This run uses the ASAP7 PDK with modified .lib files. The gates' delay, capacitance and power values were changed, so the results differ from those of the original ASAP7. The other PDK files (.lef, .gds, wire RC) are unchanged.

--- src/rtl/ed2_tftlcd_pkg.sv ---
// Shared definitions for the TFT LCD 8080-style bus writer: FSM states, register map, TIMING layout.
package ed2_tftlcd_pkg;

  typedef enum logic [1:0] {
    ST_IDLE,
    ST_SETUP,
    ST_STROBE,
    ST_HOLD
  } lcd_state_e;

  localparam logic [1:0] ADDR_CMD    = 2'd0;
  localparam logic [1:0] ADDR_DATA   = 2'd1;
  localparam logic [1:0] ADDR_TIMING = 2'd2;
  localparam logic [1:0] ADDR_STATUS = 2'd3;

  localparam logic [11:0] TIMING_RST = 12'h112;

  localparam int unsigned SETUP_LSB  = 0;
  localparam int unsigned STROBE_LSB = 4;
  localparam int unsigned HOLD_LSB   = 8;

  localparam int unsigned LEVEL_LSB  = 8;
  localparam int unsigned LEVEL_W    = 8;
  localparam int unsigned FULL_BIT   = 1;
  localparam int unsigned BUSY_BIT   = 0;

  localparam int unsigned REPEAT_W   = 16;

endpackage

--- src/rtl/ed2_tftlcd_sync_fifo.sv ---
// Single-clock show-ahead FIFO; DEPTH must be a power of two.
module ed2_tftlcd_sync_fifo #(
  parameter int unsigned WIDTH = 17,
  parameter int unsigned DEPTH = 16
) (
  input  logic                     clk,
  input  logic                     reset,
  input  logic                     push_i,
  input  logic [WIDTH-1:0]         wdata_i,
  input  logic                     pop_i,
  output logic [WIDTH-1:0]         rdata_o,
  output logic                     full_o,
  output logic                     empty_o,
  output logic [$clog2(DEPTH):0]   level_o
);

  localparam int unsigned AW = $clog2(DEPTH);
  localparam int unsigned LW = AW + 1;

  logic [WIDTH-1:0] mem_q [DEPTH];
  logic [AW-1:0]    wr_ptr_q;
  logic [AW-1:0]    rd_ptr_q;
  logic [LW-1:0]    count_q;
  logic             do_push;
  logic             do_pop;

  assign full_o  = (count_q == LW'(DEPTH));
  assign empty_o = (count_q == '0);
  assign do_push = push_i & ~full_o;
  assign do_pop  = pop_i & ~empty_o;
  assign rdata_o = mem_q[rd_ptr_q];
  assign level_o = count_q;

  always_ff @(posedge clk) begin
    if (reset) begin
      wr_ptr_q <= '0;
      rd_ptr_q <= '0;
      count_q  <= '0;
    end else begin
      if (do_push) wr_ptr_q <= wr_ptr_q + AW'(1);
      if (do_pop)  rd_ptr_q <= rd_ptr_q + AW'(1);
      count_q <= count_q + LW'(do_push) - LW'(do_pop);
    end
  end

  always_ff @(posedge clk) begin
    if (do_push) mem_q[wr_ptr_q] <= wdata_i;
  end

endmodule

--- src/rtl/ed2_tftlcd_bus_writer.sv ---
// Avalon-MM slave that drains a write FIFO into timed 8080-style LCD write cycles.
// Optional TFTLCD_PIXEL_REPEAT_EN: reg 3 write sets a repeat count for the next DATA push.
module ed2_tftlcd_bus_writer
  import ed2_tftlcd_pkg::*;
#(
  parameter int unsigned FIFO_DEPTH = 16,
  parameter int unsigned DATA_W     = 16,
  parameter int unsigned TIMING_W   = 4
) (
  input  logic              clk,
  input  logic              reset,
  input  logic [1:0]        address,
  input  logic              chipselect,
  input  logic              write_n,
  input  logic              read_n,
  input  logic [31:0]       writedata,
  output logic [31:0]       readdata,
  output logic              waitrequest,
  output logic              lcd_cs_n,
  output logic              lcd_rs,
  output logic              lcd_wr_n,
  output logic              lcd_rd_n,
  output logic [DATA_W-1:0] lcd_data
);

  localparam int unsigned LVL_W  = $clog2(FIFO_DEPTH) + 1;
  localparam int unsigned TREG_W = 3 * TIMING_W;
`ifdef TFTLCD_PIXEL_REPEAT_EN
  localparam int unsigned ENTRY_W = 1 + DATA_W + REPEAT_W;
`else
  localparam int unsigned ENTRY_W = 1 + DATA_W;
`endif

  typedef logic [TIMING_W-1:0] tfield_t;

  // Counter reload value for a phase; a zero field still lasts one clock.
  function automatic tfield_t phase_last(input logic [TREG_W-1:0] t, input int unsigned lsb);
    tfield_t f;
    f = t[lsb +: TIMING_W];
    return (f == '0) ? '0 : f - tfield_t'(1);
  endfunction

  logic              wr_acc;
  logic              fifo_sel;
  logic              push;
  logic              pop;
  logic              full;
  logic              empty;
  logic              busy;
  logic [LVL_W-1:0]  level;
  logic [ENTRY_W-1:0] push_entry;
  logic [ENTRY_W-1:0] pop_entry;
  logic              pop_rs;
  logic [DATA_W-1:0] pop_data;
  logic              unused_wdata;

  logic [TREG_W-1:0] timing_q;
  logic [TREG_W-1:0] snap_q, snap_d;
  lcd_state_e        state_q, state_d;
  tfield_t           cnt_q, cnt_d;
  logic              cs_n_q, cs_n_d;
  logic              wr_n_q, wr_n_d;
  logic              rs_q, rs_d;
  logic [DATA_W-1:0] data_q, data_d;

  assign wr_acc       = chipselect & ~write_n;
  assign fifo_sel     = wr_acc & ~address[1];
  assign push         = fifo_sel & ~full;
  assign waitrequest  = fifo_sel & full;
  assign busy         = ~empty | (state_q != ST_IDLE);
  assign unused_wdata = ^{1'b0, writedata};

  assign pop_rs   = pop_entry[ENTRY_W-1];
  assign pop_data = pop_entry[ENTRY_W-2 -: DATA_W];

`ifdef TFTLCD_PIXEL_REPEAT_EN
  logic [REPEAT_W-1:0] repeat_q;
  logic [REPEAT_W-1:0] rep_q, rep_d;
  logic [REPEAT_W-1:0] pop_cnt;

  assign pop_cnt    = pop_entry[REPEAT_W-1:0];
  assign push_entry = {address[0], writedata[DATA_W-1:0],
                       address[0] ? repeat_q : REPEAT_W'(1)};

  // Pending repeat count applies to the next DATA push only.
  always_ff @(posedge clk) begin
    if (reset) begin
      repeat_q <= REPEAT_W'(1);
    end else if (wr_acc && address == ADDR_STATUS) begin
      repeat_q <= writedata[REPEAT_W-1:0];
    end else if (push && address[0]) begin
      repeat_q <= REPEAT_W'(1);
    end
  end
`else
  assign push_entry = {address[0], writedata[DATA_W-1:0]};
`endif

  ed2_tftlcd_sync_fifo #(
    .WIDTH (ENTRY_W),
    .DEPTH (FIFO_DEPTH)
  ) u_fifo (
    .clk     (clk),
    .reset   (reset),
    .push_i  (push),
    .wdata_i (push_entry),
    .pop_i   (pop),
    .rdata_o (pop_entry),
    .full_o  (full),
    .empty_o (empty),
    .level_o (level)
  );

  always_ff @(posedge clk) begin
    if (reset) begin
      timing_q <= TREG_W'(TIMING_RST);
    end else if (wr_acc && address == ADDR_TIMING) begin
      timing_q <= writedata[TREG_W-1:0];
    end
  end

  always_comb begin
    readdata = '0;
    if (chipselect && !read_n) begin
      case (address)
        ADDR_TIMING: readdata = 32'(timing_q);
        ADDR_STATUS: begin
          readdata[LEVEL_LSB +: LEVEL_W] = LEVEL_W'(level);
          readdata[FULL_BIT]             = full;
          readdata[BUSY_BIT]             = busy;
        end
        default: readdata = '0;
      endcase
    end
  end

  // Phase sequencing; a pop loads the entry and snapshots TIMING for its whole cycle.
  always_comb begin
    state_d = state_q;
    cnt_d   = cnt_q;
    snap_d  = snap_q;
    cs_n_d  = cs_n_q;
    wr_n_d  = wr_n_q;
    rs_d    = rs_q;
    data_d  = data_q;
    pop     = 1'b0;
`ifdef TFTLCD_PIXEL_REPEAT_EN
    rep_d   = rep_q;
`endif
    unique case (state_q)
      ST_IDLE: pop = ~empty;
      ST_SETUP: begin
        if (cnt_q == '0) begin
          state_d = ST_STROBE;
          cnt_d   = phase_last(snap_q, STROBE_LSB);
          wr_n_d  = 1'b0;
        end else begin
          cnt_d = cnt_q - tfield_t'(1);
        end
      end
      ST_STROBE: begin
        if (cnt_q == '0) begin
          state_d = ST_HOLD;
          cnt_d   = phase_last(snap_q, HOLD_LSB);
          wr_n_d  = 1'b1;
        end else begin
          cnt_d = cnt_q - tfield_t'(1);
        end
      end
      ST_HOLD: begin
        if (cnt_q != '0) begin
          cnt_d = cnt_q - tfield_t'(1);
        end
`ifdef TFTLCD_PIXEL_REPEAT_EN
        else if (rep_q != '0) begin
          rep_d   = rep_q - REPEAT_W'(1);
          state_d = ST_SETUP;
          cnt_d   = phase_last(snap_q, SETUP_LSB);
        end
`endif
        else if (!empty) begin
          pop = 1'b1;
        end else begin
          state_d = ST_IDLE;
          cs_n_d  = 1'b1;
        end
      end
      default: state_d = ST_IDLE;
    endcase
    if (pop) begin
      state_d = ST_SETUP;
      snap_d  = timing_q;
      cnt_d   = phase_last(timing_q, SETUP_LSB);
      cs_n_d  = 1'b0;
      wr_n_d  = 1'b1;
      rs_d    = pop_rs;
      data_d  = pop_data;
`ifdef TFTLCD_PIXEL_REPEAT_EN
      rep_d   = (pop_cnt == '0) ? '0 : pop_cnt - REPEAT_W'(1);
`endif
    end
  end

  always_ff @(posedge clk) begin
    if (reset) begin
      state_q <= ST_IDLE;
      cnt_q   <= '0;
      snap_q  <= TREG_W'(TIMING_RST);
      cs_n_q  <= 1'b1;
      wr_n_q  <= 1'b1;
      rs_q    <= 1'b0;
      data_q  <= '0;
`ifdef TFTLCD_PIXEL_REPEAT_EN
      rep_q   <= '0;
`endif
    end else begin
      state_q <= state_d;
      cnt_q   <= cnt_d;
      snap_q  <= snap_d;
      cs_n_q  <= cs_n_d;
      wr_n_q  <= wr_n_d;
      rs_q    <= rs_d;
      data_q  <= data_d;
`ifdef TFTLCD_PIXEL_REPEAT_EN
      rep_q   <= rep_d;
`endif
    end
  end

  assign lcd_cs_n = cs_n_q;
  assign lcd_wr_n = wr_n_q;
  assign lcd_rs   = rs_q;
  assign lcd_data = data_q;
  assign lcd_rd_n = 1'b1;

endmodule

--- config.mk ---
export PLATFORM = asap7
export DESIGN_NAME = ed2_tftlcd_bus_writer
export DESIGN_NICKNAME = d
export VERILOG_FILES = /design/src/rtl/ed2_tftlcd_pkg.sv /design/src/rtl/ed2_tftlcd_sync_fifo.sv /design/src/rtl/ed2_tftlcd_bus_writer.sv
export SDC_FILE = /design/constraint.sdc
export NUM_CORES = 1
export LEC_CHECK = 0
export BUFFER_PORTS_ARGS = -buffer_cell BUFx4_ASAP7_75t_R
export CORE_MARGIN = 1
export CORE_UTILIZATION = 35
export CORNER = WC
export DETAILED_ROUTE_END_ITERATION = 10
export SETUP_SLACK_MARGIN = 50.0
export SLEW_MARGIN = 5
export SYNTH_ARGS = -nofsm -noshare
export SYNTH_HDL_FRONTEND = slang
export SYNTH_SLANG_ARGS = --single-unit
export WC_NLDM_LIB_FILES = /design/modified/asap7sc7p5t_AO_RVT_SS_nldm_211120.lib /design/modified/asap7sc7p5t_INVBUF_RVT_SS_nldm_220122.lib /design/modified/asap7sc7p5t_OA_RVT_SS_nldm_211120.lib /design/modified/asap7sc7p5t_SIMPLE_RVT_SS_nldm_211120.lib /design/modified/asap7sc7p5t_SEQ_RVT_SS_nldm_220123.lib
--- constraint.sdc ---
# times in ps, capacitances in fF
create_clock -name clk -period 1000 [get_ports clk]
set_clock_uncertainty 15 [all_clocks]
set_input_delay 50 -clock clk [delete_from_list [all_inputs] [get_ports clk]]
set_output_delay 50 -clock clk [all_outputs]
set_load 2 [all_outputs]
--- asap7_excerpts/config.mk ---
# Some lines of asap7/config.mk
# The design's config.mk overrides what is set with ?=.
export DONT_USE_CELLS          = *x1p*_ASAP7* *xp*_ASAP7*
export DONT_USE_CELLS          += SDF* ICG*
export PLACE_DENSITY ?= 0.60
export MIN_ROUTING_LAYER       ?= M2
export MIN_CLK_ROUTING_LAYER   ?= M4
export MAX_ROUTING_LAYER       ?= M7
--- asap7_excerpts/tech.lef ---
# Some lines of asap7/lef/asap7_tech_1x_201209.lef
LAYER M2
  TYPE ROUTING ;
  DIRECTION HORIZONTAL ;
  WIDTH 0.018 ;
  PITCH 0.045 0.036 ;
END M2
LAYER M3
  TYPE ROUTING ;
  DIRECTION VERTICAL ;
  PITCH 0.036 ;
  WIDTH 0.018 ;
END M3
LAYER M4
  TYPE ROUTING ;
  DIRECTION HORIZONTAL ;
  PITCH 0.048 ;
  WIDTH 0.024 ;
END M4
LAYER M5
  TYPE ROUTING ;
  DIRECTION VERTICAL ;
  PITCH 0.048 ;
  WIDTH 0.024 ;
END M5
LAYER M6
  TYPE ROUTING ;
  DIRECTION HORIZONTAL ;
  PITCH 0.064 ;
  WIDTH 0.032 ;
END M6
LAYER M7
  TYPE ROUTING ;
  DIRECTION VERTICAL ;
  PITCH 0.064 ;
  WIDTH 0.032 ;
  TYPE ROUTING ;
  DIRECTION VERTICAL ;
END M7
# Some lines of asap7/lef/asap7sc7p5t_28_R_1x_220121a.lef
SITE asap7sc7p5t
  CLASS CORE ;
  SIZE 0.054 BY 0.270 ;
END asap7sc7p5t
--- asap7_excerpts/setRC.tcl ---
# Some lines of asap7/setRC.tcl
# Resistance in kohm and capacitance in fF, per um of wire. Final timing uses extracted values instead.
set_layer_rc -layer M2 -resistance 4.62311E-02 -capacitance 1.84542E-01
set_layer_rc -layer M3 -resistance 3.63251E-02 -capacitance 1.53955E-01
set_layer_rc -layer M4 -resistance 2.03083E-02 -capacitance 1.89434E-01
set_layer_rc -layer M5 -resistance 1.93005E-02 -capacitance 1.71593E-01
set_layer_rc -layer M6 -resistance 1.18619E-02 -capacitance 1.76146E-01
set_layer_rc -layer M7 -resistance 1.25311E-02 -capacitance 1.47030E-01
set_wire_rc -signal -resistance 3.23151E-02 -capacitance 1.73323E-01
set_wire_rc -clock -resistance 5.13971E-02 -capacitance 1.44549E-01
--- asap7_excerpts/modified/cells.lib ---
/* modified .lib (not the original values) */
/* Excerpt of the modified library that the flow read. Cells: for some kinds of gate, the type with
   the most instances after synthesis of run 1. Some cells of the worst setup path after layout of
   run 1 are included. Some of that path's arcs have their delay table, with only the index points
   near the path's slews and loads. Of an arc's conditions, only those that set its delay on the
   path are kept. The other tables are samples, cut to their first index points. Units and nominal
   conditions, the same in each file, are given once. Other cells, attributes and tables are
   omitted. */
/* /design/modified/asap7sc7p5t_AO_RVT_SS_nldm_211120.lib (modified) */
library (asap7sc7p5t_AO_RVT_SS_nldm_211120) {
  delay_model : table_lookup;
  capacitive_load_unit (1,ff);
  leakage_power_unit : "1pW";
  time_unit : "1ps";
  voltage_unit : "1V";
  nom_voltage : 0.63;
  lu_table_template (delay_template_7x7_x1) {
    variable_1 : input_net_transition;
    variable_2 : total_output_net_capacitance;
  }
  cell (AO21x1_ASAP7_75t_R) {
    area : 0.08748;
    leakage_power () {
      value : 1420.06;
    }
    pin (Y) {
      direction : output;
      function : "(A1 * A2) + (B)";
      max_capacitance : 46.08;
      timing () {
        related_pin : "B";
        timing_sense : positive_unate;
        timing_type : combinational;
        when : "(!A1 * A2)";
        cell_fall (delay_template_7x7_x1) {
          index_1 ("10, 20, 40, 80");
          index_2 ("0.72, 1.44, 2.88");
          values ( \
            "17.5805, 20.0762, 24.3604", \
            "18.8464, 21.3483, 25.6325", \
            "21.388, 23.8912, 28.1891", \
            "25.0561, 27.7407, 32.2215" \
          );
        }
      }
    }
    pin (A1) {
      direction : input;
      capacitance : 0.401315;
    }
    pin (A2) {
      direction : input;
      capacitance : 0.412037;
    }
    pin (B) {
      direction : input;
      capacitance : 0.41273;
    }
  }
}
/* /design/modified/asap7sc7p5t_INVBUF_RVT_SS_nldm_220122.lib (modified) */
library (asap7sc7p5t_INVBUF_RVT_SS_nldm_211120) {
  lu_table_template (delay_template_7x7_x1) {
    variable_1 : input_net_transition;
    variable_2 : total_output_net_capacitance;
  }
  cell (BUFx2_ASAP7_75t_R) {
    area : 0.0729;
    leakage_power () {
      value : 1282.41;
    }
    pin (Y) {
      direction : output;
      function : "A";
      max_capacitance : 92.16;
    }
    pin (A) {
      direction : input;
      capacitance : 0.420395;
    }
  }
  cell (BUFx3_ASAP7_75t_R) {
    area : 0.08748;
    pin (Y) {
      direction : output;
      function : "A";
      max_capacitance : 92.16;
      timing () {
        related_pin : "A";
        timing_sense : positive_unate;
        timing_type : combinational;
        cell_rise (delay_template_7x7_x1) {
          index_1 ("80, 160");
          index_2 ("23.04, 46.08");
          values ( \
            "75.2894, 115.756", \
            "86.9126, 127.201" \
          );
        }
      }
    }
    pin (A) {
      direction : input;
      capacitance : 0.487797;
    }
  }
  cell (INVx1_ASAP7_75t_R) {
    area : 0.04374;
    leakage_power () {
      value : 579.87;
    }
    pin (Y) {
      direction : output;
      function : "!A";
      max_capacitance : 46.08;
      timing () {
        related_pin : "A";
        timing_sense : negative_unate;
        timing_type : combinational;
        cell_rise (delay_template_7x7_x1) {
          index_1 ("5, 10, 20");
          index_2 ("0.72, 1.44, 2.88");
          values ( \
            "6.2597, 9.21268, 15.0436", \
            "7.37447, 10.3478, 16.1854", \
            "9.5823, 12.6181, 18.4688" \
          );
        }
      }
    }
    pin (A) {
      direction : input;
      capacitance : 0.665581;
    }
  }
}
/* /design/modified/asap7sc7p5t_OA_RVT_SS_nldm_211120.lib (modified) */
library (asap7sc7p5t_OA_RVT_SS_nldm_211120) {
  lu_table_template (delay_template_7x7_x1) {
    variable_1 : input_net_transition;
    variable_2 : total_output_net_capacitance;
  }
  power_lut_template (power_template_7x7_x1) {
    variable_1 : input_transition_time;
    variable_2 : total_output_net_capacitance;
  }
  cell (OA21x2_ASAP7_75t_R) {
    area : 0.10206;
    leakage_power () {
      value : 2271.07;
    }
    pin (Y) {
      direction : output;
      function : "(A1 * B) + (A2 * B)";
      max_capacitance : 92.16;
      timing () {
        related_pin : "A1";
        timing_sense : positive_unate;
        timing_type : combinational;
        cell_rise (delay_template_7x7_x1) {
          index_1 ("5, 10, 20");
          index_2 ("1.44, 2.88");
          values ( \
            "14.7967, 17.6398", \
            "15.5469, 18.3939", \
            "17.2385, 20.072" \
          );
        }
      }
      internal_power () {
        related_pin : "B";
        when : "(!A1 * A2)";
        rise_power (power_template_7x7_x1) {
          index_1 ("5, 10, 20");
          index_2 ("1.44, 2.88");
          values ( \
            "0.137654, 0.143701", \
            "0.135728, 0.141562", \
            "0.132475, 0.137758" \
          );
        }
      }
    }
    pin (A1) {
      direction : input;
      capacitance : 0.487355;
    }
    pin (A2) {
      direction : input;
      capacitance : 0.515778;
    }
    pin (B) {
      direction : input;
      capacitance : 0.505028;
    }
  }
}
/* /design/modified/asap7sc7p5t_SIMPLE_RVT_SS_nldm_211120.lib (modified) */
library (asap7sc7p5t_SIMPLE_RVT_SS_nldm_211120) {
  lu_table_template (delay_template_7x7_x1) {
    variable_1 : input_net_transition;
    variable_2 : total_output_net_capacitance;
  }
  power_lut_template (power_template_7x7_x1) {
    variable_1 : input_transition_time;
    variable_2 : total_output_net_capacitance;
  }
  cell (AND2x2_ASAP7_75t_R) {
    area : 0.08748;
    leakage_power () {
      value : 1535.75;
    }
    pin (Y) {
      direction : output;
      function : "(A * B)";
      max_capacitance : 92.16;
    }
    pin (A) {
      direction : input;
      capacitance : 0.398271;
    }
    pin (B) {
      direction : input;
      capacitance : 0.436445;
    }
  }
  cell (AND4x2_ASAP7_75t_R) {
    area : 0.11664;
    pin (Y) {
      direction : output;
      function : "(A * B * C * D)";
      max_capacitance : 92.16;
      timing () {
        related_pin : "C";
        timing_sense : positive_unate;
        timing_type : combinational;
        cell_rise (delay_template_7x7_x1) {
          index_1 ("40, 80, 160");
          index_2 ("2.88, 5.76, 11.52");
          values ( \
            "46.3422, 54.7492, 69.1894", \
            "51.5557, 59.9604, 74.431", \
            "60.178, 68.8748, 83.6038" \
          );
        }
      }
    }
    pin (A) {
      direction : input;
      capacitance : 0.491207;
    }
    pin (B) {
      direction : input;
      capacitance : 0.454029;
    }
    pin (C) {
      direction : input;
      capacitance : 0.450799;
    }
    pin (D) {
      direction : input;
      capacitance : 0.466528;
    }
  }
  cell (FAx1_ASAP7_75t_R) {
    area : 0.20412;
    leakage_power () {
      value : 2787.85;
    }
    pin (CON) {
      direction : output;
      function : "(!A * !B) + (!A * !CI) + (!B * !CI)";
      max_capacitance : 46.08;
      timing () {
        related_pin : "A";
        timing_sense : negative_unate;
        timing_type : combinational;
        cell_rise (delay_template_7x7_x1) {
          index_1 ("5, 10");
          index_2 ("0.72, 1.44, 2.88");
          values ( \
            "17.1242, 22.6024, 33.4668", \
            "18.1245, 23.6195, 34.5099" \
          );
        }
      }
    }
    pin (SN) {
      direction : output;
      function : "(A * B * !CI) + (A * !B * CI) + (!A * B * CI) + (!A * !B * !CI)";
      max_capacitance : 46.08;
    }
    pin (A) {
      direction : input;
      capacitance : 1.88319;
    }
    pin (B) {
      direction : input;
      capacitance : 2.06054;
    }
    pin (CI) {
      direction : input;
      capacitance : 1.56363;
    }
  }
  cell (NAND2x1_ASAP7_75t_R) {
    area : 0.08748;
    leakage_power () {
      value : 999.502;
    }
    pin (Y) {
      direction : output;
      function : "(!A) + (!B)";
      max_capacitance : 46.08;
      timing () {
        related_pin : "A";
        timing_sense : negative_unate;
        timing_type : combinational;
        cell_rise (delay_template_7x7_x1) {
          index_1 ("5, 10, 20");
          index_2 ("0.72, 1.44, 2.88");
          values ( \
            "9.05772, 11.9298, 17.5529", \
            "10.0526, 12.9494, 18.5959", \
            "12.1933, 15.0725, 20.7191" \
          );
        }
      }
      internal_power () {
        related_pin : "B";
        rise_power (power_template_7x7_x1) {
          index_1 ("5, 10");
          index_2 ("0.72, 1.44");
          values ( \
            "0.126964, 0.130935", \
            "0.121749, 0.126722" \
          );
        }
      }
    }
    pin (A) {
      direction : input;
      capacitance : 1.09138;
    }
    pin (B) {
      direction : input;
      capacitance : 1.09084;
    }
  }
  cell (NOR2x1_ASAP7_75t_R) {
    area : 0.08748;
    leakage_power () {
      value : 1474.26;
    }
    pin (Y) {
      direction : output;
      function : "(!A * !B)";
      max_capacitance : 46.08;
      timing () {
        related_pin : "B";
        timing_sense : negative_unate;
        timing_type : combinational;
        cell_fall (delay_template_7x7_x1) {
          index_1 ("80, 160");
          index_2 ("0.72, 1.44");
          values ( \
            "20.6415, 26.0633", \
            "28.4446, 35.8401" \
          );
        }
      }
    }
    pin (A) {
      direction : input;
      capacitance : 0.996617;
    }
    pin (B) {
      direction : input;
      capacitance : 1.01299;
    }
  }
  cell (OR3x1_ASAP7_75t_R) {
    area : 0.08748;
    leakage_power () {
      value : 1454.11;
    }
    pin (Y) {
      direction : output;
      function : "(A) + (B) + (C)";
      max_capacitance : 46.08;
    }
    pin (A) {
      direction : input;
      capacitance : 0.58213;
    }
    pin (B) {
      direction : input;
      capacitance : 0.541557;
    }
    pin (C) {
      direction : input;
      capacitance : 0.542109;
    }
  }
  cell (OR4x1_ASAP7_75t_R) {
    area : 0.10206;
    pin (Y) {
      direction : output;
      function : "(A) + (B) + (C) + (D)";
      max_capacitance : 46.08;
      timing () {
        related_pin : "A";
        timing_sense : positive_unate;
        timing_type : combinational;
        cell_rise (delay_template_7x7_x1) {
          index_1 ("40, 80");
          index_2 ("11.52, 23.04, 46.08");
          values ( \
            "50.013, 86.8145, 160.366", \
            "53.834, 90.616, 163.459" \
          );
        }
      }
    }
    pin (A) {
      direction : input;
      capacitance : 0.587227;
    }
    pin (B) {
      direction : input;
      capacitance : 0.540473;
    }
    pin (C) {
      direction : input;
      capacitance : 0.536204;
    }
    pin (D) {
      direction : input;
      capacitance : 0.556443;
    }
  }
  cell (TIEHIx1_ASAP7_75t_R) {
    area : 0.04374;
    leakage_power () {
      value : 0.936672;
    }
    pin (H) {
      direction : output;
      function : "1";
    }
  }
  cell (XNOR2x2_ASAP7_75t_R) {
    area : 0.16038;
    leakage_power () {
      value : 3050.36;
    }
    pin (Y) {
      direction : output;
      function : "(A * B) + (!A * !B)";
      max_capacitance : 92.16;
      timing () {
        related_pin : "A";
        timing_sense : positive_unate;
        timing_type : combinational;
        when : "B";
        cell_rise (delay_template_7x7_x1) {
          index_1 ("5, 10");
          index_2 ("1.44, 2.88");
          values ( \
            "28.3588, 33.5924", \
            "29.5357, 34.7712" \
          );
        }
      }
    }
    pin (A) {
      direction : input;
      capacitance : 0.974366;
    }
    pin (B) {
      direction : input;
      capacitance : 0.927494;
    }
  }
}
/* /design/modified/asap7sc7p5t_SEQ_RVT_SS_nldm_220123.lib (modified) */
library (asap7sc7p5t_SEQ_RVT_SS_nldm_220123) {
  lu_table_template (delay_template_7x7) {
    variable_1 : input_net_transition;
    variable_2 : total_output_net_capacitance;
  }
  power_lut_template (passive_power_template_7x1) {
    variable_1 : input_transition_time;
  }
  cell (DFFHQNx1_ASAP7_75t_R) {
    area : 0.2916;
    leakage_power () {
      value : 2707.49;
    }
    pin (QN) {
      direction : output;
      function : "IQN";
      max_capacitance : 46.08;
      timing () {
        related_pin : "CLK";
        timing_sense : non_unate;
        timing_type : rising_edge;
        cell_rise (delay_template_7x7) {
          index_1 ("5, 10, 20");
          index_2 ("5.76, 11.52, 23.04");
          values ( \
            "78.2122, 105.191, 157.69", \
            "79.493, 106.474, 158.973", \
            "82.1051, 109.081, 161.581" \
          );
        }
      }
    }
    pin (CLK) {
      direction : input;
      capacitance : 0.509167;
      internal_power () {
        when : "(!D * !QN)";
        fall_power (passive_power_template_7x1) {
          index_1 ("5, 10, 20");
          values ( \
            "0.266268, 0.265027, 0.26261" \
          );
        }
      }
    }
    pin (D) {
      direction : input;
      capacitance : 0.598188;
    }
    ff (IQN,IQNN) {
      clocked_on : "CLK";
      next_state : "!D";
    }
  }
}
Results with the modified .lib:
# The excerpt's cells in the synthesized netlist of run 1
synth_cell_usage:
  columns: ["cell_type", "count", "area_um2"]
  rows:
  - ["NAND2x1", 366, 32.018]
  - ["DFFHQNx1", 330, 96.228]
  - ["OA21x2", 271, 27.658]
  - ["BUFx2", 150, 10.935]
  - ["INVx1", 132, 5.774]
  - ["AO21x1", 87, 7.611]
  - ["AND2x2", 81, 7.086]
  - ["OR3x1", 64, 5.599]
  - ["BUFx3", 32, 2.799]
  - ["OR4x1", 16, 1.633]
  - ["NOR2x1", 15, 1.312]
  - ["XNOR2x2", 7, 1.123]
  - ["FAx1", 1, 0.204]
  - ["AND4x2", 1, 0.117]
  - ["TIEHIx1", 1, 0.044]
  - ["other types (21)", 288, 39.497]
  - ["all cells", 1842, 239.637]

# Worst setup path after layout of run 1, arc by arc
# Extracted parasitics: loads include the wires, and delays are computed at the effective capacitance, not at the whole load.
layout_path_start:
  path_type: "reg2reg"
  launch_clock_arrival_ps: 102.2
layout_arcs:
  columns: ["cell_type", "pins", "edges", "input_wire_delay_ps", "input_transition_ps", "load_cap_fF", "arc_delay_ps"]
  rows:
  - ["DFFHQNx1", "CLK->QN", "rise->rise", 0.0, 17.3, 7.09, 87.3]
  - ["AND4x2", "C->Y", "rise->rise", 0.6, 84.6, 3.82, 54.5]
  - ["AND2x4", "B->Y", "rise->rise", 0.4, 31.6, 14.19, 35.4]
  - ["OR4x1", "A->Y", "rise->rise", 6.4, 47.9, 19.71, 73.7]
  - ["BUFx3", "A->Y", "rise->rise", 4.9, 153.4, 23.15, 83.6]
  - ["NOR2x1", "B->Y", "rise->fall", 4.8, 103.0, 0.53, 21.3]
  - ["AO21x1", "B->Y", "fall->fall", 0.0, 20.8, 0.68, 18.8]
layout_path_end:
  t_arrival_ps: 494.1
  required_time_ps: 1081.1
  setup_slack_ps: 587.0

Results with the modified .lib:
==> metrics.md, run 1 <==
| Metric | Value |
|---|---|
| ANT nets after route | `0` |
| Pins Over Slew Limit | `0` |
| Multi-input logic area | `114 um2` |
| Critical Path RT | `1081 ps` |
| DP HPWL | `3150 um` |
| Fin util | `36.0%` |
| Largest net degree at the start of global routing | `85` |
| # clock sinks | `330` |
| First-pass GRT wire length | `8010 um` |
| H-tree Lvls | `1` |
| Cell count after synthesis | `1842` |
| Via count | `15788` |
| Distinct cell type count of the synthesized netlist | `36` |
| CP Data Arrival Time | `494 ps` |
| Detailed-router iteration count before antenna repair | `4` |
| Cell taking the most area after synthesis | `DFFHQNx1` |
| Vias/cell | `7.82` |
| Final setup violation count | `0` |
| Yosys warns | `1` |
| Top FF cell, synth | `DFFHQNx1` |
| Register bit total from synthesis | `330` |
| CP endpoint kind | `register` |
| DRC | `0` |
| Most frequent cells in the layout | `NAND2x1, DFFHQNx1, OA21x2` |
| CTS root buf | `BUFx8` |
| Post-synth top area share | `40.2%` |
| Final net count | `1805` |
| Cell Area, Synth | `240 um2` |
| Mean Syn Cell Area | `0.130 um2` |
| Total Wirelength | `5450 um` |
| Fmax | `2.42 GHz` |
| I/O pin cnt | `92` |
| Register area | `96.3 um2` |
| Async SR Flop Fraction | `0%` |
| Slew @ Worst Pin | `239 ps` |
| Starting Density | `35.4%` |
| Die H | `28.2 um` |
| PD cells | `3320 nW/um2` |
| Die width | `28.2 um` |
| Cell Rows | `96` |
| DRT iter0 DRCs | `324` |
| Core Box Area | `677 um2` |
| Worst hold-check path type | `input port to register` |
| Final GP Congestion | `0.548` |
| Inserted Diodes | `0` |
| Clk slew on worst S/H paths | `18 ps` |
| Post-CTS Setup Repair Bufs | `0` |
| Final Critical Period | `413 ps` |
| Unrepaired setup endpoints after global routing | `false` |
| # fillers | `3091` |
| TritonCTS clock tree | `built` |
| Num CTS Buffers | `24` |
| Maxcap violations | `0` |
| Die area | `793 um2` |
| GRT Residual Overflow | `0` |
| Final Hold Fails | `0` |
| Maximum vdd drop | `2020 uV` |
| Lkg Pwr | `2690 nW` |
| Setup CP Type | `register to register` |
| P&R area growth vs syn | `1.86%` |
| Register area share after synthesis | `40.2%` |
| Fin Setup TNS | `0 ps` |
| Clk buf depth | `3` |
| Status | `completed` |
| Total track usage | `8.01%` |
| Worst rel slew slack | `25.4%` |
| Commonest non-fill, non-tap cell in the layout | `NAND2x1` |
| Buffers on Ports | `55` |
| Proportion of layout cells with a drive suffix above 1 | `36.5%` |
| Period utilization | `41.3%` |
| Later-pin clock latency in the skew report | `104 ps` |
| CP Launch Type | `register` |
| Cells taking the most area after synthesis | `DFFHQNx1, NAND2x1, OA21x2` |
| Crit path max fanout | `21` |
| Wire length per cell | `2.70 um` |
| Vias in the first global route | `13822` |
==> metrics by stage <==
stage	cells	setup WS (ps)	total power [W]	hold slack (ps)	cell area, um2
after floorplan	1860	600	0.000535	31.4	240
after global placement	1939	596	0.000541	33.8	232
after detailed placement	1939	595	0.000543	34.8	232
after CTS	2015	586	0.000815	0.0861	244
after global routing	2019	576	0.000842	0.603	244
final	2019	587	0.000811	4.33	244
==> synthesized netlist by cell type (9+ instances only) <==
cell type,number
AND3x1,14
OR2x2,9
BUFx3,32
AO221x1,20
BUFx12f,10
NOR2x1,15
OA211x2,113
BUFx4f,12
OA21x2,271
OR3x1,64
DFFHQNx1,330
OR4x1,16
AO21x1,87
AOI221x1,34
INVx1,132
AND2x2,81
NAND2x1,366
BUFx6f,39
BUFx2,150
==> report_power, final <==
group / switching [W] / internal (W)
Clock: 0.000118 / 0.000154
Sequential: 0.0000308 / 0.000217
Combinational: 0.000154 / 0.000135
==> worst max-delay path: stages, from the launching register on <==
cell and delay, ps:
DFFHQNx1 87, AND4x2 55, AND2x4 35, OR4x1 74
BUFx3 84, NOR2x1 21, AO21x1 19
==> flip-flops by register name (all words and copies together), names as in the netlist, 4 cells and up <==
register         cells
u_fifo.mem_q       272
cnt_q                4
lcd_data            16
timing_q            12
u_fifo.rd_ptr_q      4
u_fifo.wr_ptr_q      4
u_fifo.level_o       5
snap_q               8
==> routing by layer <==
layer / global-route usage [%] / wire (um) / vias to the layer above
M7: 0 / 0 / -
M6: 0 / 4 / 0
M5: 1.12 / 114 / 4
M4: 1.36 / 453 / 92
M3: 16.5 / 2630 / 809
M2: 19.8 / 2250 / 8978
M1: - / - / 5905
==> cells by family after synthesis <==
kind of cell	after synthesis	share of synthesized area (%)
compound gates	547	25.6
xor+xnor	7	0.468
fa+ha+maj	1	0.0852
simple gates	580	21.5
buf+inv	375	12.2
flops	330	40.2
other cells	2	0.0365
==> worst paths after layout <==
kind / slack [ps] / cells past startpoint / end / start
worst max register to register: 587 / 6 / u_fifo.mem_q[5][16]$_DFFE_PP_ / u_fifo.level_o[1]$_SDFF_PP0_
worst min register to register: 34 / 1 / u_fifo.mem_q[15][16]$_DFFE_PP_ / u_fifo.mem_q[15][16]$_DFFE_PP_
worst max-delay path: 587 / 6 / u_fifo.mem_q[5][16]$_DFFE_PP_ / u_fifo.level_o[1]$_SDFF_PP0_
worst min-delay path: 4 / 3 / u_fifo.mem_q[0][10]$_DFFE_PP_ / writedata[10]
==> timing repair <==
| action | in CTS | in global routing |
|---|---|---|
| endpoints found under the hold margin | 289 | 10 |
| gates resized for setup | 0 | 0 |
| hold buffers | 37 | 4 |
==> final cells by class <==
type	count	share of cell area [%]
clock inverters	7	0.203
well taps	241	2.88
repair buffers	122	4.50
flip-flops and latches	330	39.4
clock buffers	32	3.50
multi-input cells	1135	46.7
tie cells	20	0.358
inverters	132	2.37
Power figures use the tool's default switching activity.
==> inputs of run 2 (changes only) <==
==> constraint.sdc (replaced) <==
# times in ps, capacitances in fF
create_clock -name clk -period 370 [get_ports clk]
set_clock_uncertainty 15 [all_clocks]
set_input_delay 18.5 -clock clk [delete_from_list [all_inputs] [get_ports clk]]
set_output_delay 18.5 -clock clk [all_outputs]
set_load 2 [all_outputs]
Results with the modified .lib:
==> metrics.md, run 2 (synthesis results as in run 1) <==
| Metric | Value |
|---|---|
| DRT iter0 DRCs | `387 (+19%)` |
| Reg with most FFs | `u_fifo.mem_q` |
| Final Critical Period | `340 ps (-72.8 ps)` |
| CP dominant cell by count | `AND2x2` |
| TritonCTS clock tree | `built` |
| First-pass GRT wire length | `8040 um (+0.40%)` |
| Final Total Pwr | `0.00232 W (+190%)` |
| Clk buf depth | `3 (unchanged)` |
| Die width | `28.2 um (unchanged)` |
| Fmax | `2.94 GHz (+21%)` |
| Wire length per cell | `2.61 um (-3.3%)` |
| Buffers on Ports | `55 (unchanged)` |
| Hold Slack | `4.55 ps (+0.215 ps)` |
| Inserted Diodes | `0 (unchanged)` |
| Proportion of layout cells with a drive suffix above 1 | `39.9% (+3.4 points)` |
| Placement Cell Area | `239 um2 (+2.9%)` |
| Worst Min Path Start | `writedata[10]` |
| # clock sinks | `330 (unchanged)` |
| Crit path max-delay cell type | `DFFHQNx1` |
| CP Launch Type | `register` |
| Final net count | `1890 (+4.7%)` |
| Hold Path Depth | `4 (+1)` |
| Lkg Pwr | `2890 nW (+7.5%)` |
| Worst r2r dst | `u_fifo.level_o[4]$_SDFF_PP0_` |
| Setup CP Type | `register to register` |
| R2r worst-path depth | `10 (+4)` |
| Pre-CTS setup slack | `16.1 ps (-579 ps)` |
| DRC | `0 (unchanged)` |
| Most frequent cells in the layout | `NAND2x1, DFFHQNx1, OA21x2` |
| Starting Density | `35.4% (unchanged)` |
| Detailed-router iteration count before antenna repair | `4 (unchanged)` |
| Design area | `255 um2 (+4.6%)` |
| DP HPWL | `3440 um (+9.2%)` |
| R2R Setup Slk | `30 ps (-557 ps)` |
| Die H | `28.2 um (unchanged)` |
| CTS root buf | `BUFx8` |
| Reg-to-Reg Start | `u_fifo.level_o[3]$_SDFF_PP0_` |
| Core Box Area | `677 um2 (unchanged)` |
| Vias/cell | `7.65 (-2.2%)` |
| Status | `completed` |
| Largest net degree at the start of global routing | `61 (-28%)` |
| CP Data Arrival Time | `414 ps (-80 ps)` |
| Num CTS Buffers | `24 (unchanged)` |
| Final Instance Count excl. Fillers | `2107 (+4.4%)` |
| CP endpoint kind | `register` |
| PD cells | `9090 nW/um2 (+170%)` |
| Slew @ Worst Pin | `215 ps (-23.3 ps)` |
| Hold EP | `u_fifo.mem_q[4][10]$_DFFE_PP_` |
| Vias in the first global route | `14067 (+1.8%)` |
| H-tree Lvls | `1 (unchanged)` |
| Critical Path RT | `444 ps (-637 ps)` |
| # fillers | `3150 (+1.9%)` |
| Die area | `793 um2 (unchanged)` |
| Clk slew on worst S/H paths | `19 ps (about the same)` |
| Maxcap violations | `0 (unchanged)` |
| GRT Residual Overflow | `0 (unchanged)` |
| Crit path max fanout | `3 (-86%)` |
| Final setup violation count | `0 (unchanged)` |
| Max reg flops | `272 (unchanged)` |
| Later-pin clock latency in the skew report | `106 ps (+3 ps)` |
| Placed insts | `1992 (+2.7%)` |
| Pins Over Slew Limit | `0 (unchanged)` |
| P&R area growth vs syn | `6.52%` |
| Final WS setup | `29.8 ps (-557 ps)` |
| Worst rel slew slack | `32.7% (+7.3 points)` |
| Worst hold-check path type | `input port to register` |
| Commonest non-fill, non-tap cell in the layout | `NAND2x1` |
| CP max stage delay | `56 ps (-31 ps)` |
| Final Hold Fails | `0 (unchanged)` |
| Cell Rows | `96 (unchanged)` |
| I/O pin cnt | `92 (unchanged)` |
| Crit path cell chain | `AND4x2, AND2x4, OR3x1, AOI21x1, FAx1, AND4x1, INVx1, AND2x2, XNOR2x2, AND2x2` |
| Period utilization | `92.0% (+51 points)` |
| Total track usage | `8.00% (-0.012 points)` |
| Unrepaired setup endpoints after global routing | `true` |
| Total Wirelength | `5500 um (+0.94%)` |
| ANT nets after route | `0 (unchanged)` |
| Final GP Congestion | `0.584 (+6.6%)` |
| Maximum vdd drop | `4880 uV (+140%)` |
| Via count | `16117 (+2.1%)` |
run 2: cell types whose count changed in the layout (fill, tap and decap cells not counted), moves of 2 or more:
cell     previous run  this run
BUFx10              3         6
BUFx12f             0         4
BUFx2              41        55
BUFx3              28        59
BUFx4              55        52
BUFx4f              0         4
BUFx6f              2        39
INVx1             131       129
INVx2               4         2
NOR2x1             15        13
NOR2x2              0         2
OR4x1              16        12
OR4x2               0         4
run 2: worst max path at each step:
stage | from | endpoint | depth (start not counted) | slack (ps)
2_1_floorplan | u_fifo.level_o[1]$_SDFF_PP0_ | u_fifo.level_o[4]$_SDFF_PP0_ | 12 | -16
3_3_place_gp | u_fifo.level_o[2]$_SDFF_PP0_ | u_fifo.level_o[4]$_SDFF_PP0_ | 10 | 18
3_5_place_dp | u_fifo.level_o[2]$_SDFF_PP0_ | u_fifo.level_o[4]$_SDFF_PP0_ | 10 | 16
4_1_cts | u_fifo.level_o[3]$_SDFF_PP0_ | u_fifo.level_o[4]$_SDFF_PP0_ | 10 | 36
5_1_grt | u_fifo.level_o[2]$_SDFF_PP0_ | u_fifo.level_o[4]$_SDFF_PP0_ | 10 | 23
6_report | u_fifo.level_o[3]$_SDFF_PP0_ | u_fifo.level_o[4]$_SDFF_PP0_ | 10 | 30
run 2: metrics by stage:
stage / TNS [ps] / utilization, %
detailed placement: 0 / 35.2
floorplan: -25.7 / -
finish: 0 / 37.7
CTS: 0 / 37.4
global route: 0 / 37.7
global placement: 0 / 35.2
run 2: where the power goes:
part	leakage [nW]	internal (W)	switching [W]
clock	138	0.000439	0.000321
combinational	1840	0.000444	0.000459
sequential	912	0.000587	0.0000678
total	2890	0.00147	0.000847
run 2: timing repair:
action	CTS	global route
resized for setup	8	29
cloned	1	2
hold buffers	55	0
pin swaps	5	7
setup buffers	7	8
endpoints found under the hold margin	307	0
setup endpoints to repair	20	152
run 2: area by class of cell:
type                    instances  area, um2  share of cell area, %
multi-input cells            1136        114                   44.8
flip-flops and latches        330       96.3                   37.7
repair buffers                206       21.1                   8.25
clock buffers                  37       9.10                   3.56
well taps                     241       7.03                   2.75
inverters                     132       5.86                   2.30
tie cells                      20      0.875                  0.343
clock inverters                 5      0.627                  0.246
run 2: critical path, delay by kind of cell, from the launching register on:
kind,cells,cell delay [ps]
AND/OR/NAND/NOR,6,163
flip-flops,1,56
adder cells (fa/ha/maj),1,32
AO/OA/AOI/OAI,1,15
buffers and inverters,1,8
XOR/XNOR,1,36
run 2: per-layer routing:
metal  routed length, um  part of all wire (%)  vias to the layer above  GRT usage (%)
M7                     0                     0                        -              0
M6                     0                     0                        0              0
M5                   164                   3.0                        0           1.52
M4                   464                   8.4                      122           1.37
M3                  2610                    47                      865           16.2
M2                  2270                    41                     9051           19.8
M1                     -                     -                     6079              -
==> inputs of run 3 (changes only) <==
--- a/config.mk
+++ b/config.mk
@@ -6,6 +6,7 @@
 export NUM_CORES = 1
 export LEC_CHECK = 0
 export BUFFER_PORTS_ARGS = -buffer_cell BUFx4_ASAP7_75t_R
+export CORE_ASPECT_RATIO = 0.5
 export CORE_MARGIN = 1
 export CORE_UTILIZATION = 35
 export CORNER = WC
@@ -14,5 +15,7 @@
 export SLEW_MARGIN = 5
 export SYNTH_ARGS = -nofsm -noshare
 export SYNTH_HDL_FRONTEND = slang
+export SYNTH_HIERARCHICAL = 1
+export SYNTH_MINIMUM_KEEP_SIZE = 0
 export SYNTH_SLANG_ARGS = --single-unit
 export WC_NLDM_LIB_FILES = /design/modified/asap7sc7p5t_AO_RVT_SS_nldm_211120.lib /design/modified/asap7sc7p5t_INVBUF_RVT_SS_nldm_220122.lib /design/modified/asap7sc7p5t_OA_RVT_SS_nldm_211120.lib /design/modified/asap7sc7p5t_SIMPLE_RVT_SS_nldm_211120.lib /design/modified/asap7sc7p5t_SEQ_RVT_SS_nldm_220123.lib
Results with the modified .lib:
==> metrics.md, run 3 <==
| Metric | Value |
|---|---|
| CP max stage delay | `59 ps (+3 ps)` |
| Top sig layer | `M5` |
| Cell Rows | `71 (-26%)` |
| DRT iter0 DRCs | `429 (+11%)` |
| Max reg flops | `272 (unchanged)` |
| Via count | `18631 (+16%)` |
| Failing checks | `setup timing` |
| Starting Density | `35.5% (+0.15 points)` |
| Buffers on Ports | `55 (unchanged)` |
| PD cells | `8840 nW/um2 (-2.7%)` |
| Inserted Diodes | `0 (unchanged)` |
| Worst hold-check path type | `input port to register` |
| DP HPWL | `3670 um (+6.8%)` |
| Final setup violation count | `71 (+71)` |
| Pins Over Slew Limit | `0 (unchanged)` |
| Total Wirelength | `6860 um (+25%)` |
| Post-synth top area share | `36.8% (-3.3 points)` |
| Pre-CTS setup slack | `-20.0 ps (-36.1 ps)` |
| Combinational Power Share | `46.0% (+7.0 points)` |
| Crit path cell chain | `AND5x2, NOR3x2, AOI22x1, INVx8, XOR2x2, NAND2x1, FAx1, BUFx3, OA21x2, AO21x1, XNOR2x2, AND2x2` |
| H-tree Lvls | `1 (unchanged)` |
| Final Critical Period | `387 ps (+46.6 ps)` |
| Num CTS Buffers | `23 (-4.2%)` |
| Int Pwr | `0.00162 W (+10%)` |
| Mean Syn Cell Area | `0.116 um2 (-11%)` |
| Register area share after synthesis | `36.8% (-3.3 points)` |
| Async SR Flop Fraction | `0% (unchanged)` |
| Placement Cell Area | `244 um2 (+2.2%)` |
| Register bit total from synthesis | `334 (+1.2%)` |
| Most frequent cells in the layout | `DFFHQNx1, INVx1, AO21x1` |
| Period utilization | `105% (+13 points)` |
| Critical Path RT | `455 ps (+11 ps)` |
| Final Hold Fails | `0 (unchanged)` |
| First-pass GRT wire length | `9690 um (+20%)` |
| Top FF cell, synth | `DFFHQNx1` |
| DRT M2 WL | `2690 um (+19%)` |
| Vias/cell | `7.89 (+3.2%)` |
| Clk slew on worst S/H paths | `20 ps (about the same)` |
| Synth cell count leaders | `DFFHQNx1, INVx1, AO21x1` |
| CP Launch Type | `register` |
| Cell count after synthesis | `2289 (+24%)` |
| Final Total Pwr | `0.00255 W (+9.9%)` |
| Largest net degree at the start of global routing | `69 (+13%)` |
| Count leader, synth | `DFFHQNx1` |
| TritonCTS clock tree | `built` |
| I/O pin cnt | `92 (unchanged)` |
| Final net count | `2207 (+17%)` |
| Die H | `21.4 um (-24%)` |
| Core Box Area | `744 um2 (+9.9%)` |
| Final WS setup | `-16.9 ps (-46.6 ps)` |
| Final Instance Count excl. Fillers | `2360 (+12%)` |
| Distinct cell type count of the synthesized netlist | `37 (+2.8%)` |
| Vias in the first global route | `15916 (+13%)` |
| CP endpoint kind | `register` |
| Sw power | `0.000927 W (+9.4%)` |
| Wire length per cell | `2.91 um (+11%)` |
| CP Data Arrival Time | `472 ps (+58 ps)` |
| Reg power frac | `26.0% (-2.3 points)` |
| Status | `finished with violations` |
| Final GP Congestion | `0.556 (-4.8%)` |
| Placed insts | `2121 (+6.5%)` |
| CTS root buf | `BUFx8` |
| Lkg Pwr | `3730 nW (+29%)` |
| WL M3 | `3290 um (+26%)` |
| Total track usage | `8.98% (+0.98 points)` |
| Slew @ Worst Pin | `208 ps (-7.13 ps)` |
| Cell taking the most area after synthesis | `DFFHQNx1` |
| Yosys warns | `33 (+32)` |
| GRT Residual Overflow | `0 (unchanged)` |
| Commonest non-fill, non-tap cell in the layout | `DFFHQNx1` |
| Proportion of layout cells with a drive suffix above 1 | `32.0% (-7.9 points)` |
| M4 wire len | `768 um (+66%)` |
| Maximum vdd drop | `4520 uV (-7.4%)` |
| Hold Slack | `7.58 ps (+3.03 ps)` |
| Clk buf depth | `3 (unchanged)` |
| Maxcap violations | `0 (unchanged)` |
| # fillers | `3395 (+7.8%)` |
| Detailed-router iteration count before antenna repair | `4 (unchanged)` |
| Cell Area, Synth | `264 um2 (+10%)` |
| Unrepaired setup endpoints after global routing | `true` |
| ANT nets after route | `0 (unchanged)` |
| Sw Share | `36.4% (-0.17 points)` |
| # clock sinks | `334 (+1.2%)` |
| P&R area growth vs syn | `9.08%` |
| Design area | `288 um2 (+13%)` |
| Cells taking the most area after synthesis | `DFFHQNx1, AO21x1, BUFx2` |
| Reg with most FFs | `u_fifo/mem_q` |
| Worst rel slew slack | `34.9% (+2.2 points)` |
| Crit path max fanout | `4 (+1)` |
| Later-pin clock latency in the skew report | `103 ps (-3 ps)` |
| Clock power share | `28.0% (-4.8 points)` |
| Setup CP Type | `register to register` |
| Die area | `876 um2 (+10%)` |
| Fmax | `2.58 GHz (-12%)` |
| Crit path max-delay cell type | `DFFHQNx1` |
| DRC | `0 (unchanged)` |
| Die width | `40.9 um (+45%)` |
-- run 3: cell count changes after synthesis, sizes merged, moves of 181 or more --
cell | previous run | this run
OA21 | 271 | 11
BUF | 243 | 514
NAND2 | 367 | 186
AO21 | 87 | 296
AND3 | 14 | 237
INV | 132 | 313
-- run 3: final cells by class --
type | count | area [um2] | share of cell area [%]
sequential | 334 | 97.4 | 33.8
multi-input combinational | 1153 | 115 | 39.9
clock buffer | 30 | 7.90 | 2.74
inverter | 313 | 13.9 | 4.82
tie | 20 | 0.875 | 0.303
timing repair buffer | 322 | 47.5 | 16.5
clock inverter | 10 | 0.671 | 0.233
tap | 178 | 5.19 | 1.80
-- run 3: stage by stage --
stage	util [%]	TNS, ps
floorplan	-	-313
global placement	32.8	-185
detailed placement	32.8	-277
CTS	37.7	-36.2
global route	38.8	-1710
finish	38.8	-317
-- run 3: power groups by stage --
stage / Combinational [W] / Sequential [W] / Clock, W
3_5_place_dp: 0.000958 / 0.000677 / 0
5_1_grt: 0.00122 / 0.000667 / 0.000737
3_3_place_gp: 0.000956 / 0.000677 / 0
4_1_cts: 0.00109 / 0.000663 / 0.000713
6_report: 0.00117 / 0.000662 / 0.000714
2_1_floorplan: 0.000961 / 0.000665 / 0
-- run 3: timing repair --
item,4_1_cts,5_1_grt
endpoints found under the setup margin,287,302
pin swaps,111,35
hold buffers,51,0
gates resized for setup,228,67
setup buffers,54,28
gates cloned,55,11
endpoints found under the hold margin,308,0
-- run 3: routing by layer --
metal  GRT usage, %  vias up
M1                -     6980
M2             21.9    10311
M3             18.3     1219
M4             2.24      121
M5             1.08        0
M6                0        0
M7                0        -
-- run 3: logic make-up after synthesis --
logic type	count (synthesis)	share of synthesized area, %
AO/OA/AOI/OAI	592	23.3
XOR/XNOR	8	0.485
adder cells (fa/ha/maj)	1	0.0772
buffers and inverters	827	21.6
flip-flops	334	36.8
other	2	0.0331
AND/OR/NAND/NOR	525	17.7
-- run 3: worst paths after layout --
check	slack, ps	endpoint	cells past startpoint	startpoint
min reg2reg	44	u_fifo/mem_q[7][11]$_DFFE_PP_	2	u_fifo/mem_q[7][11]$_DFFE_PP_
min	8	u_fifo/level_o[0]$_SDFF_PP0_	7	chipselect
max	-17	u_fifo/level_o[3]$_SDFF_PP0_	12	u_fifo/level_o[2]$_SDFF_PP0_
max reg2reg	-17	u_fifo/level_o[3]$_SDFF_PP0_	12	u_fifo/level_o[2]$_SDFF_PP0_
-- run 3: worst max-delay path, delay by kind of cell (launching register included) --
kind,cells,cell delay [ps]
adders and majority gates,1,25
buffers and inverters,2,39
xor gates and xnor gates,2,88
DFF,1,59
and+or+nand+nor,4,102
AOI/OAI and AO/OA,3,55
